`config.mk`:
```
export PLATFORM = ihp-sg13g2
export DESIGN_NAME = crypto_src_mux_flat
export DESIGN_NICKNAME = d
export VERILOG_FILES = /design/src/rtl/crypto_src_mux_if.sv /design/src/rtl/crypto_src_mux.sv /design/src/flat_wrapper.sv
export SDC_FILE = /design/constraint.sdc
export NUM_CORES = 1
export LEC_CHECK = 0
export BUFFER_PORTS_ARGS = -buffer_cell sg13g2_buf_2
export CORE_UTILIZATION = 45
export CTS_BUF_LIST = sg13g2_buf_16
export DETAILED_ROUTE_END_ITERATION = 16
export GPL_ROUTABILITY_DRIVEN = 0
export PLACE_DENSITY = 0.75
export SYNTH_ARGS = -nofsm -noshare
export SYNTH_HDL_FRONTEND = slang
export SYNTH_SLANG_ARGS = --single-unit
```
`constraint.sdc`:
```
create_clock -name clk -period 3.8 [get_ports clk]
set_input_delay 0.19 -clock clk [delete_from_list [all_inputs] [get_ports clk]]
set_output_delay 0.19 -clock clk [all_outputs]
set_load 0.05 [all_outputs]
```
`src/rtl/crypto_src_mux_if.sv`:
```
// Valid/ready bundle between the crypto operand producers, the source mux and the round/function units.
// The mux takes the slave modport; the producers/consumer side takes master.
interface crypto_src_mux_if #(
  parameter int WIDTH   = 128,
  parameter int NUM_SRC = 4
);
  localparam int SEL_W = $clog2(NUM_SRC);

  logic                     mode;
  logic [SEL_W-1:0]         select;
  logic [NUM_SRC*WIDTH-1:0] src_data;
  logic [NUM_SRC-1:0]       src_valid;
  logic [NUM_SRC-1:0]       src_ready;
  logic [WIDTH-1:0]         out_data;
  logic [SEL_W-1:0]         out_src;
  logic                     out_valid;
  logic                     out_ready;

  modport master (
    output mode, select, src_data, src_valid, out_ready,
    input  src_ready, out_data, out_src, out_valid
  );

  modport slave (
    input  mode, select, src_data, src_valid, out_ready,
    output src_ready, out_data, out_src, out_valid
  );
endinterface

```
`src/rtl/crypto_src_mux.sv`:
```
// Registered N-way operand source selector with fixed-select and round-robin arbitration.
// One output register with full backpressure.
module crypto_src_mux #(
  parameter int WIDTH   = 128,
  parameter int NUM_SRC = 4
) (
  input  logic            clk,
  input  logic            rst,
  crypto_src_mux_if.slave bus
);
  localparam int SEL_W = $clog2(NUM_SRC);
  localparam logic [SEL_W-1:0] LAST_SRC = SEL_W'(NUM_SRC - 1);

  logic [SEL_W-1:0]   rr_ptr;
  logic [SEL_W-1:0]   rr_idx;
  logic [SEL_W-1:0]   rr_cand;
  logic               rr_hit;
  logic               sel_ok;
  logic [NUM_SRC-1:0] grant;
  logic [SEL_W-1:0]   grant_idx;
  logic               grant_valid;
  logic               out_free;
  logic               load;
  logic [WIDTH-1:0]   grant_word;

  logic [WIDTH-1:0]   data_p1;
  logic [SEL_W-1:0]   src_p1;
  logic               vld_p1;

  // Round-robin search begins one past the last granted source and wraps.
  always_comb begin
    rr_hit  = 1'b0;
    rr_idx  = rr_ptr;
    rr_cand = rr_ptr;
    for (int i = 1; i <= NUM_SRC; i++) begin
      rr_cand = SEL_W'((int'(rr_ptr) + i) % NUM_SRC);
      if (!rr_hit && bus.src_valid[rr_cand]) begin
        rr_hit = 1'b1;
        rr_idx = rr_cand;
      end
    end
  end

  // Fixed mode grants the selected source even when it is idle, so ready never depends on valid.
  always_comb begin
    sel_ok      = int'(bus.select) < NUM_SRC;
    grant       = '0;
    grant_idx   = bus.select;
    grant_valid = 1'b0;
    if (!bus.mode) begin
      if (sel_ok) begin
        grant[bus.select] = 1'b1;
        grant_valid       = bus.src_valid[bus.select];
      end
    end else begin
      grant_idx = rr_idx;
      if (rr_hit) begin
        grant[rr_idx] = 1'b1;
        grant_valid   = 1'b1;
      end
    end
  end

  assign out_free      = !vld_p1 || bus.out_ready;
  assign load          = out_free && grant_valid && !rst;
  assign grant_word    = bus.src_data[int'(grant_idx)*WIDTH +: WIDTH];
  assign bus.src_ready = (out_free && !rst) ? grant : '0;

  // p1: output register and arbitration pointer
  always_ff @(posedge clk) begin
    if (rst) begin
      vld_p1  <= 1'b0;
      data_p1 <= '0;
      src_p1  <= '0;
      rr_ptr  <= LAST_SRC;
    end else if (load) begin
      vld_p1  <= 1'b1;
      data_p1 <= grant_word;
      src_p1  <= grant_idx;
      rr_ptr  <= grant_idx;
    end else if (bus.out_ready) begin
      vld_p1  <= 1'b0;
    end
  end

  assign bus.out_data  = data_p1;
  assign bus.out_src   = src_p1;
  assign bus.out_valid = vld_p1;
endmodule

```
`src/flat_wrapper.sv`:
```
// flat-port wrapper written by rule: the top's interface ports become plain ports
module crypto_src_mux_flat 
#(
  parameter int WIDTH   = 128,
  parameter int NUM_SRC = 4
)
  (clk, rst, bus_mode, bus_select, bus_src_data, bus_src_valid, bus_out_ready, bus_src_ready, bus_out_data, bus_out_src, bus_out_valid);
  crypto_src_mux_if #(.WIDTH(WIDTH), .NUM_SRC(NUM_SRC)) bus_i ();
  input  logic clk;
  input  logic rst;
  input wire logic [$bits(bus_i.mode)-1:0] bus_mode;
  input wire logic [$bits(bus_i.select)-1:0] bus_select;
  input wire logic [$bits(bus_i.src_data)-1:0] bus_src_data;
  input wire logic [$bits(bus_i.src_valid)-1:0] bus_src_valid;
  input wire logic [$bits(bus_i.out_ready)-1:0] bus_out_ready;
  output wire logic [$bits(bus_i.src_ready)-1:0] bus_src_ready;
  output wire logic [$bits(bus_i.out_data)-1:0] bus_out_data;
  output wire logic [$bits(bus_i.out_src)-1:0] bus_out_src;
  output wire logic [$bits(bus_i.out_valid)-1:0] bus_out_valid;
  assign bus_i.mode = bus_mode;
  assign bus_i.select = bus_select;
  assign bus_i.src_data = bus_src_data;
  assign bus_i.src_valid = bus_src_valid;
  assign bus_i.out_ready = bus_out_ready;
  assign bus_src_ready = bus_i.src_ready;
  assign bus_out_data = bus_i.out_data;
  assign bus_out_src = bus_i.out_src;
  assign bus_out_valid = bus_i.out_valid;
  crypto_src_mux #(.WIDTH(WIDTH), .NUM_SRC(NUM_SRC)) u_core (.clk(clk), .rst(rst), .bus(bus_i));
endmodule
```
==> summary.md, run 1 <==
| Metric | Value |
|---|---|
| Leak | `1530 nW` |
| Fraction of the yosys area taken by sequential cells | `about a quarter` |
| Clock network power share | `38.0%` |
| Largest net degree at the start of global routing | `17` |
| Psw | `about 1.8 mW` |
| Cell taking the most area after synthesis | `mux2_1` |
| Postcts setup bufs | `0` |
| Final worst-path cycle share | `60.5%` |
| Fin. max-slew vios | `0` |
| Reg2reg start | `u_core.rr_ptr[0]` |
| Clock Tree Buf Depth | `3` |
| Slew @ Worst Pin | `0.564 ns` |
| Final Hold Vio Count | `0` |
| Hpwl dp | `around 70 mm` |
| Comb pwr share | `around 29%` |
| CP peak stage delay | `0.31 ns` |
| Clock-pin transition on the worst setup and hold timing paths | `0.02 ns` |
| WL Metal3 | `39.0 mm` |
| Hold Crit Class | `in -> reg` |
| Post-synth cell types | `27` |
| Vias per std cell | `~6.5` |
| Fillers | `2703` |
| PortBufs | `656` |
| N_diodes | `0` |
| Crit path max fanout | `8` |
| Stages on worst setup path | `10` |
| Worst setup EP type | `flip-flop` |
| Worst EP required | `3.93 ns` |
| Root buffer cell | `buf_16` |
| Initial drt markers | `between 1000 and 1500` |
| Routed Metal2 length | `38.3 mm` |
| Nets | `2952` |
| IO Count | `657` |
| Total core area | `between 0.05 and 0.06 mm2` |
| Failing checks | `max-fanout violations` |
| Vias in the first global route | `16200` |
| Synth Register Bits | `about 130` |
| Power Total | `6.62 mW` |
| Drt drc | `0` |
| Die X | `around 270 um` |
| Initial antenna violation count | `0` |
| Chip Height | `269 um` |
| Crit-path cells | `nand2b_1, nand3_1, a22oi_1, buf_1, buf_1, buf_1, buf_1, mux2_1, a21oi_1, a221oi_1` |
| CP Class | `reg -> reg` |
| RSZ-0062 raised after global routing | `false` |
| Inst Count DP | `2379` |
| Antenna Nets Post-Route | `0` |
| Hold buffers post-CTS | `0` |
| Rows | `61` |
| Wire length on Metal4 | `4.02 mm` |
| CP Buf/Inv Count | `4` |
| Setup Skew | `0.00451 ns` |
| CP endpoint | `u_core.bus.out_data[48]` |
| Worst path most repeated cell | `buf_1` |
| Synth top area share | `37.7%` |
| Synth-to-Final Area Change | `36.8%` |
| H-tree depth | `5` |
| FF-to-FF End | `u_core.bus.out_data[48]` |
| TritonCTS Buffers | `49` |
| Remaining global-route overflow | `0` |
| Total GRT Usage | `14.0%` |
| Max-Cap Viols | `0` |
| Worst R2R Path Depth | `10` |
| Clk Latency, worst-skew pair | `0.29 ns` |
| Die area | `~0.073 mm2` |
| Initial core utilization | `45.9%` |
| Post-CTS sizing | `0` |
| Synth warn | `1` |
| Max-fanout violation count | `1` |
| Via count | `15800` |
| Final non-filler cell total | `2433` |
| Clock Sink Count | `133` |
| Hold slack | `between 0.1 and 0.15 ns` |
| Ranking of synthesized cells by area | `mux2_1 38%, dfrbpq_1 26%, a22oi_1 14%` |
| Setup crit start | `u_core.rr_ptr[0]` |
| 1st-pass router iterations | `5` |
| Sw Ratio | `26.8%` |
| TNS Setup | `0 ns` |
| Setup Viol. Count Final | `0` |
| Crit path max-delay family | `buffers and inverters` |
| First-pass GRT wire length | `119 mm` |
| N_taps | `0` |
| Netlist Area Pre-Place | `0.0247 mm2` |
| Setup crit start kind | `flip-flop` |
| R2R Setup Slk | `1.50 ns` |
| Cells after synthesis | `1520` |
| Routed len/inst | `33.4 um` |
| Cell Pwr Density | `196 mW/mm2` |
| Fin crit period | `about 2.3 ns` |
| Maximum vdd drop | `~3.2 mV` |
| CP arrival | `approximately 2.4 ns` |
| Total Routed Length | `between 80 and 90 mm` |
| Status | `complete, but fails checks` |
| Relative max-transition margin | `77.5%` |
| Share of cells above drive strength 1 | `between 20% and 30%` |
| Fmax | `between 400 and 500 MHz` |
| Cell internal pwr | `4.84 mW` |
| Syn avg cell area | `around 16 um2` |
| Critical path's slowest cell | `buf_1` |
| Top sig layer | `Metal5` |
| Reg power frac | `32.9%` |
| TritonCTS clock tree | `done` |
worst min-delay path by stage:
stage | from | endpoint | slack (ns) | cells after the start
floorplan | bus_out_ready | u_core.bus.out_valid | 0.34 | 2
global placement | u_core.bus.out_src[0] | u_core.bus.out_src[0] | 0.29 | 2
detailed placement | u_core.bus.out_src[0] | u_core.bus.out_src[0] | 0.30 | 2
CTS | bus_out_ready | u_core.bus.out_valid | 0.10 | 3
global route | bus_out_ready | u_core.bus.out_valid | 0.12 | 3
finish | bus_out_ready | u_core.bus.out_valid | 0.14 | 3
synth_stat cells (all sizes together):
| cell type | number |
|---|---|
| nand2 | 5 |
| and2 | 1 |
| nand3 | 1 |
| a22oi | 328 |
| o21ai | 4 |
| mux2 | 513 |
| a21o | 1 |
| dfrbpq | 133 |
| or3 | 2 |
| or2 | 1 |
| nor2 | 10 |
| a221oi | 61 |
| a21oi | 135 |
| mux4 | 1 |
| tiehi | 1 |
| nand2b | 72 |
| nor2b | 6 |
| buf | 181 |
| inv | 64 |
state kept, by name, summed over array words and instances, names as in the netlist:
register,cells
u_core.bus.out_valid,1
u_core.bus.out_src,2
u_core.rr_ptr,2
u_core.bus.out_data,128
routing by layer:
layer / vias up / track usage, %
Metal1: 7682 / -
Metal2: 7487 / 32.3
Metal3: 649 / 24.1
Metal4: 8 / 0.497
Metal5: - / 0
power groups by stage:
| stage | combinational (mW) | clock [mW] | sequential [mW] |
|---|---|---|---|
| 5_1_grt | 2.05 | 2.60 | 2.19 |
| 3_5_place_dp | 1.89 | 0 | 2.19 |
| 2_1_floorplan | 1.07 | 0 | 2.43 |
| 4_1_cts | 1.90 | 2.53 | 2.18 |
| 6_report | 1.93 | 2.52 | 2.18 |
| 3_3_place_gp | 1.85 | 0 | 2.18 |
placed cells by master (no fill, tap or decap), drive strengths merged:
cell	count
a22oi	328
dfrbpq	133
nor2	10
buf	957
nand3	1
nor2b	6
or3	2
or2	1
nand2	5
a21o	1
inv	69
and2	1
mux4	1
a221oi	61
tiehi	133
nand2b	72
mux2	513
o21ai	4
a21oi	135
through the flow:
| step | instance area, um2 | setup slack [ns] | utilization, % |
|---|---|---|---|
| 2_1_floorplan | 25700 | 2.28 | - |
| 3_3_place_gp | 31600 | 1.56 | 58.6 |
| 3_5_place_dp | 31600 | 1.43 | 58.6 |
| 4_1_cts | 33800 | 1.49 | 62.8 |
| 5_1_grt | 33800 | 1.33 | 62.8 |
| 6_report | 33800 | 1.50 | 62.8 |
layout make-up:
class | count | area [um2] | share of cell area (%)
inverters | 64 | 350 | 1.03
flip-flops and latches | 133 | 6520 | 19.3
repair buffers | 908 | 7790 | 23.0
clock buffers | 49 | 2220 | 6.57
multi-input cells | 1141 | 16000 | 47.2
tie cells | 133 | 965 | 2.85
clock inverters | 5 | 27.2 | 0.0804
cell families after synthesis:
| family | Yosys count | synth area share [%] |
|---|---|---|
| muxes | 514 | 37.8 |
| buffers and inverters | 245 | 9.07 |
| other | 1 | 0.0294 |
| AOI/OAI and AO/OA | 529 | 23.2 |
| and+or+nand+nor | 98 | 3.55 |
| DFF | 133 | 26.4 |
worst min-delay path, cell delays in order:
cell	delay [ns]
buf_2	0.06
nand2b_1	0.08
a21oi_1	0.06
Power figures use the tool's default switching activity.
==> run 2, diff against run 1 <==
- PLACE_DENSITY: 0.75 -> 0.78
- clock period: 3.8 -> 2 ns (I/O delays scaled with it)
==> run 2 against run 1 <==
Effect of this change: the flow still finishes with violations (max-fanout violations); largest cell class unchanged; combinational power increased by 93%; sequential share of layout area decreased by 0.18 points; clock skew increased by 0.0038 ns.
==> summary.md, run 2 (synthesized netlist as in run 1, its figures left out) <==
| Metric | Value |
|---|---|
| Initial antenna violation count | `0` |
| R2R Setup Slk | `0.14 ns` |
| Critical path's slowest cell | `buf_1` |
| Remaining global-route overflow | `0` |
| Clock network power share | `approximately 38%` |
| Inst Count DP | `2401` |
| Slew @ Worst Pin | `0.276 ns` |
| TritonCTS clock tree | `done` |
| Total GRT Usage | `approximately 14%` |
| Postcts setup bufs | `0` |
| Hpwl dp | `between 70 and 80 mm` |
| Initial drt markers | `1185` |
| First-pass GRT wire length | `roughly 120 mm` |
| CP endpoint | `u_core.bus.out_data[3]` |
| Synth-to-Final Area Change | `38.1%` |
| IO Count | `657` |
| Hold Crit Class | `in -> reg` |
| Leak | `1520 nW` |
| Worst EP required | `2.15 ns` |
| Max-Cap Viols | `0` |
| Nets | `2974` |
| Clk Latency, worst-skew pair | `0.29 ns` |
| Setup Skew | `0.00836 ns` |
| Crit path max fanout | `8` |
| Rows | `61` |
| Crit-path cells | `nand2b_1, nand3_1, a22oi_1, buf_2, buf_1, buf_1, mux2_1, a21oi_1, a22oi_1` |
| FF-to-FF End | `u_core.bus.out_data[3]` |
| H-tree depth | `5` |
| Cell Pwr Density | `370 mW/mm2` |
| PortBufs | `656` |
| Chip Height | `269 um` |
| 1st-pass router iterations | `5` |
| Largest net degree at the start of global routing | `17` |
| RSZ-0062 raised after global routing | `false` |
| Relative max-transition margin | `roughly nine tenths` |
| Register Area | `0.00652 mm2` |
| Vias per std cell | `approximately 6.5` |
| Setup Viol. Count Final | `0` |
| Via count | `16000` |
| Die area | `0.0726 mm2` |
| Clock Sink Count | `133` |
| Failing checks | `max-fanout violations` |
| Most common cell after layout, fill and taps aside | `buf_2` |
| Initial core utilization | `45.9%` |
| Clock Tree Buf Depth | `3` |
| N_taps | `0` |
| Worst setup EP type | `flip-flop` |
| Setup crit start | `u_core.rr_ptr[0]` |
| Reg2reg start | `u_core.rr_ptr[0]` |
| Reg power frac | `between 30% and 40%` |
| Share of cells above drive strength 1 | `30.5%` |
| Antenna Nets Post-Route | `0` |
| Psw | `3.41 mW` |
| TNS Setup | `0 ns` |
| Final Hold Vio Count | `0` |
| Most frequent cells in the layout | `683 x buf_2, 513 x mux2_1, 328 x a22oi_1` |
| Cell internal pwr | `9.24 mW` |
| Fin. max-slew vios | `0` |
| CP Class | `reg -> reg` |
| Hold buffers post-CTS | `0` |
| N_diodes | `0` |
| Hold Crit Depth | `3` |
| Root buffer cell | `buf_16` |
| Total core area | `0.0539 mm2` |
| Max-fanout violation count | `1` |
| Fin crit period | `1.86 ns` |
| Final non-filler cell total | `2455` |
| Post-CTS sizing | `0` |
| Total Routed Length | `between 80 and 90 mm` |
| Sw Ratio | `27.0%` |
| CP peak stage delay | `0.26 ns` |
| Max reg flops | `approximately 130` |
| TritonCTS Buffers | `49` |
| CP arrival | `2.01 ns` |
| Drt drc | `0` |
| Worst R2R Path Depth | `9` |
| Fillers | `2659` |
| Multi-input gate area | `approximately 0.016 mm2` |
| Layout Utilization | `roughly 63%` |
| Clock-pin transition on the worst setup and hold timing paths | `0.02 ns` |
| Comb pwr share | `29.4%` |
| Setup crit start kind | `flip-flop` |
| Die X | `269 um` |
| Fmax | `539 MHz` |
| Vias in the first global route | `around 16000` |
| Status | `complete, but fails checks` |
| Maximum vdd drop | `5.52 mV` |
| Routed len/inst | `between 30 and 40 um` |
| Final worst-path cycle share | `about 90%` |
-- run 2: cell types whose count changed in the layout (fill, tap and decap cells not counted), sizes merged --
| cell | delta |
|---|---|
| buf | +22 |
-- run 2: stage by stage --
| stage | area [um2] | hold slack (ns) | setup slack [ns] | power, mW |
|---|---|---|---|---|
| floorplan | 25700 | 0.249 | 0.663 | 6.65 |
| global placement | 31900 | 0.291 | 0.222 | 7.70 |
| detailed placement | 31900 | 0.296 | 0.126 | 7.80 |
| CTS | 34200 | 0.0401 | 0.0984 | 12.6 |
| global route | 34200 | 0.0564 | 0.000837 | 13.1 |
| finish | 34200 | 0.0817 | 0.145 | 12.7 |
-- run 2: cell type report --
| type | count | area share, % |
|---|---|---|
| inverters | 64 | 1.03 |
| tie cells | 133 | 2.83 |
| flip-flops and latches | 133 | 19.1 |
| repair buffers | 930 | 23.8 |
| clock inverters | 5 | 0.0797 |
| multi-input cells | 1141 | 46.7 |
| clock buffers | 49 | 6.51 |
-- run 2: how the worst min path moves through the flow --
stage / startpoint / end / slack (ns)
5_1_grt: bus_out_ready / u_core.bus.out_valid / 0.06
2_1_floorplan: bus_out_ready / u_core.bus.out_valid / 0.25
3_5_place_dp: u_core.bus.out_data[23] / u_core.bus.out_data[23] / 0.30
6_report: bus_out_ready / u_core.bus.out_valid / 0.08
4_1_cts: bus_out_ready / u_core.bus.out_valid / 0.04
3_3_place_gp: u_core.bus.out_data[102] / u_core.bus.out_data[102] / 0.29
-- run 2: power groups by stage --
stage	Combinational (mW)	Sequential, mW	Clock (mW)
final	3.73	4.13	4.80
after global placement	3.56	4.14	0
after floorplan	2.03	4.62	0
after CTS	3.67	4.13	4.83
after detailed placement	3.65	4.15	0
after global routing	3.95	4.15	4.97
-- run 2: worst max-delay path, delay by kind of cell, from the launching register on --
kind            cells  cell delay (ns)
flops               1             0.22
buf+inv             3             0.65
simple gates        2             0.23
compound gates      3             0.42
mux                 1             0.22
-- run 2: layer usage --
metal	global-route usage (%)	routed length (um)	share of wire, %	up-vias
Metal1	-	-	-	7733
Metal2	33.3	39200	47	7455
Metal3	24.2	39100	47	760
Metal4	0.704	5030	6.0	14
Metal5	0.0332	107	0.13	-
==> run 3, diff against run 2 <==
- BUFFER_PORTS_ARGS: -buffer_cell sg13g2_buf_2 -> -buffer_cell sg13g2_buf_1
- PLACE_DENSITY: 0.78 -> 0.88
==> run 3 against run 2 <==
Effect of this change: the run still ends with max-fanout violations unresolved; register-to-register slack better by 0.03 ns; sequential share of layout area is 0.60 points higher; non-clock buffer count is 11 higher; total power decreased by 1.1%; setup slack improved by 0.0072 ns; hold slack got worse by 0.023 ns; critical endpoint is now bus_src_ready[1]; largest cell class unchanged; highest routed layer unchanged.
==> summary.md, run 3 (synthesized netlist as in run 1, its figures left out) <==
| Metric | Value |
|---|---|
| Drt drc | `0` |
| N_diodes | `0` |
| N_taps | `0` |
| Clock network power share | `between 30% and 40%` |
| PortBufs | `roughly 660` |
| Die area | `around 0.073 mm2` |
| Layout Utilization | `61.4%` |
| Post-CTS sizing | `0` |
| Postcts setup bufs | `0` |
| Comb pwr share | `around 29%` |
| Fin. max-slew vios | `0` |
| Post-Place Setup Slack | `0.133 ns` |
| WL Metal3 | `37.4 mm` |
| Failing checks | `max-fanout violations` |
| Final Cell Area | `0.0331 mm2` |
| Max-fanout violation count | `1` |
| Fin worst setup slack | `between 0.15 and 0.2 ns` |
| Nets | `2985` |
| H-tree depth | `5` |
| Fmax | `541 MHz` |
| Initial core utilization | `45.9%` |
| Leak | `about 1600 nW` |
| Initial drt markers | `1369` |
| Largest net degree at the start of global routing | `17` |
| IO Count | `approximately 660` |
| Routed len/inst | `between 30 and 40 um` |
| Hpwl dp | `70.6 mm` |
| Sw Ratio | `a little over a quarter` |
| Cell Pwr Density | `~380 mW/mm2` |
| First-pass GRT wire length | `roughly 120 mm` |
| Worst setup EP type | `primary output` |
| 1st-pass router iterations | `5` |
| Synth-to-Final Area Change | `33.9%` |
| Slew @ Worst Pin | `0.350 ns` |
| Crit path max fanout | `7` |
| Setup crit start kind | `flip-flop` |
| Clk Latency, worst-skew pair | `0.29 ns` |
| Most frequent cells in the layout | `901 x buf_1, 513 x mux2_1, 328 x a22oi_1` |
| Fin crit period | `1.85 ns` |
| Status | `complete, but fails checks` |
| Relative max-transition margin | `86.0%` |
| Total Routed Length | `between 80 and 90 mm` |
| TritonCTS clock tree | `done` |
| Most common cell after layout, fill and taps aside | `buf_1` |
| Root buffer cell | `buf_16` |
| CP Class | `reg -> out` |
| TritonCTS Buffers | `49` |
| Via count | `16700` |
| Placed instance area | `0.0309 mm2` |
| Rows | `61` |
| Clock Tree Buf Depth | `3` |
| Vias in the first global route | `16300` |
| Chip Height | `around 270 um` |
| Psw | `3.42 mW` |
| Final Hold Vio Count | `0` |
| Maximum vdd drop | `6.39 mV` |
| TNS Setup | `0 ns` |
| Die X | `269 um` |
| Cell internal pwr | `9.09 mW` |
| Max reg flops | `128` |
| Hold buffers post-CTS | `0` |
| CP arrival | `1.75 ns` |
| Hold Crit Class | `in -> reg` |
| Antenna Nets Post-Route | `0` |
| Setup Viol. Count Final | `0` |
| Remaining global-route overflow | `0` |
| Max-Cap Viols | `0` |
| Total GRT Usage | `between 10 and 15%` |
| Clock-pin transition on the worst setup and hold timing paths | `about 0.020 ns` |
| Final worst-path cycle share | `between 90% and 100%` |
| Clock Sink Count | `133` |
| Vias per std cell | `6.78` |
| Setup Skew | `0.0114 ns` |
| Hold slack | `a little under 0.06 ns` |
| Share of cells above drive strength 1 | `roughly 3.9%` |
| Total core area | `0.0539 mm2` |
| Routed Metal2 length | `37.8 mm` |
| Wire length on Metal4 | `7.45 mm` |
| Reg power frac | `about a third` |
| Initial antenna violation count | `0` |
| Worst EP required | `1.90 ns` |
| RSZ-0062 raised after global routing | `false` |
run 3: worst paths after layout:
path | cells past startpoint | endpoint | slack, ns | startpoint
worst max-delay path | 9 | bus_src_ready[1] | 0.15 | u_core.rr_ptr[0]
worst min-delay path | 3 | u_core.bus.out_valid | 0.06 | bus_out_ready
worst max register to register | 9 | u_core.bus.out_data[70] | 0.17 | u_core.rr_ptr[0]
worst min register to register | 2 | u_core.bus.out_data[89] | 0.30 | u_core.bus.out_data[89]
run 3: layout make-up:
cell class,instances,area [um2]
clock buffer,49,2220
clock inverter,5,27.2
fill,2609,20800
inverter,64,350
multi-input combinational,1141,16000
sequential,133,6520
tie,133,965
timing repair buffer,941,7070
run 3: worst max-delay path: stages (launching register included):
cell and delay (ns):
dfrbpq_1 0.22, nand2b_1 0.11, nand3_1 0.08, a22oi_1 0.30, buf_1 0.16, buf_1 0.18, inv_1 0.08, a22oi_1 0.09
nor2_1 0.05, buf_1 0.19
run 3: power groups by stage:
| stage | Combinational (mW) | Clock, mW | Sequential, mW |
|---|---|---|---|
| detailed placement | 3.50 | 0 | 4.16 |
| floorplan | 2.03 | 0 | 4.62 |
| global route | 3.79 | 4.95 | 4.16 |
| global placement | 3.39 | 0 | 4.14 |
| CTS | 3.53 | 4.80 | 4.13 |
| finish | 3.60 | 4.78 | 4.13 |
run 3: layer usage:
layer	vias to the layer above	track usage [%]	part of all wire, %
Metal5	-	0	0.099
Metal1	7764	-	-
Metal3	1111	22.4	45
Metal2	7828	34.2	46
Metal4	13	1.43	9.0
run 3: through the flow:
stage	cells	power, mW
detailed placement	2412	7.66
finish	2466	12.5
global placement	2411	7.54
CTS	2466	12.5
global route	2466	12.9
floorplan	1652	6.65
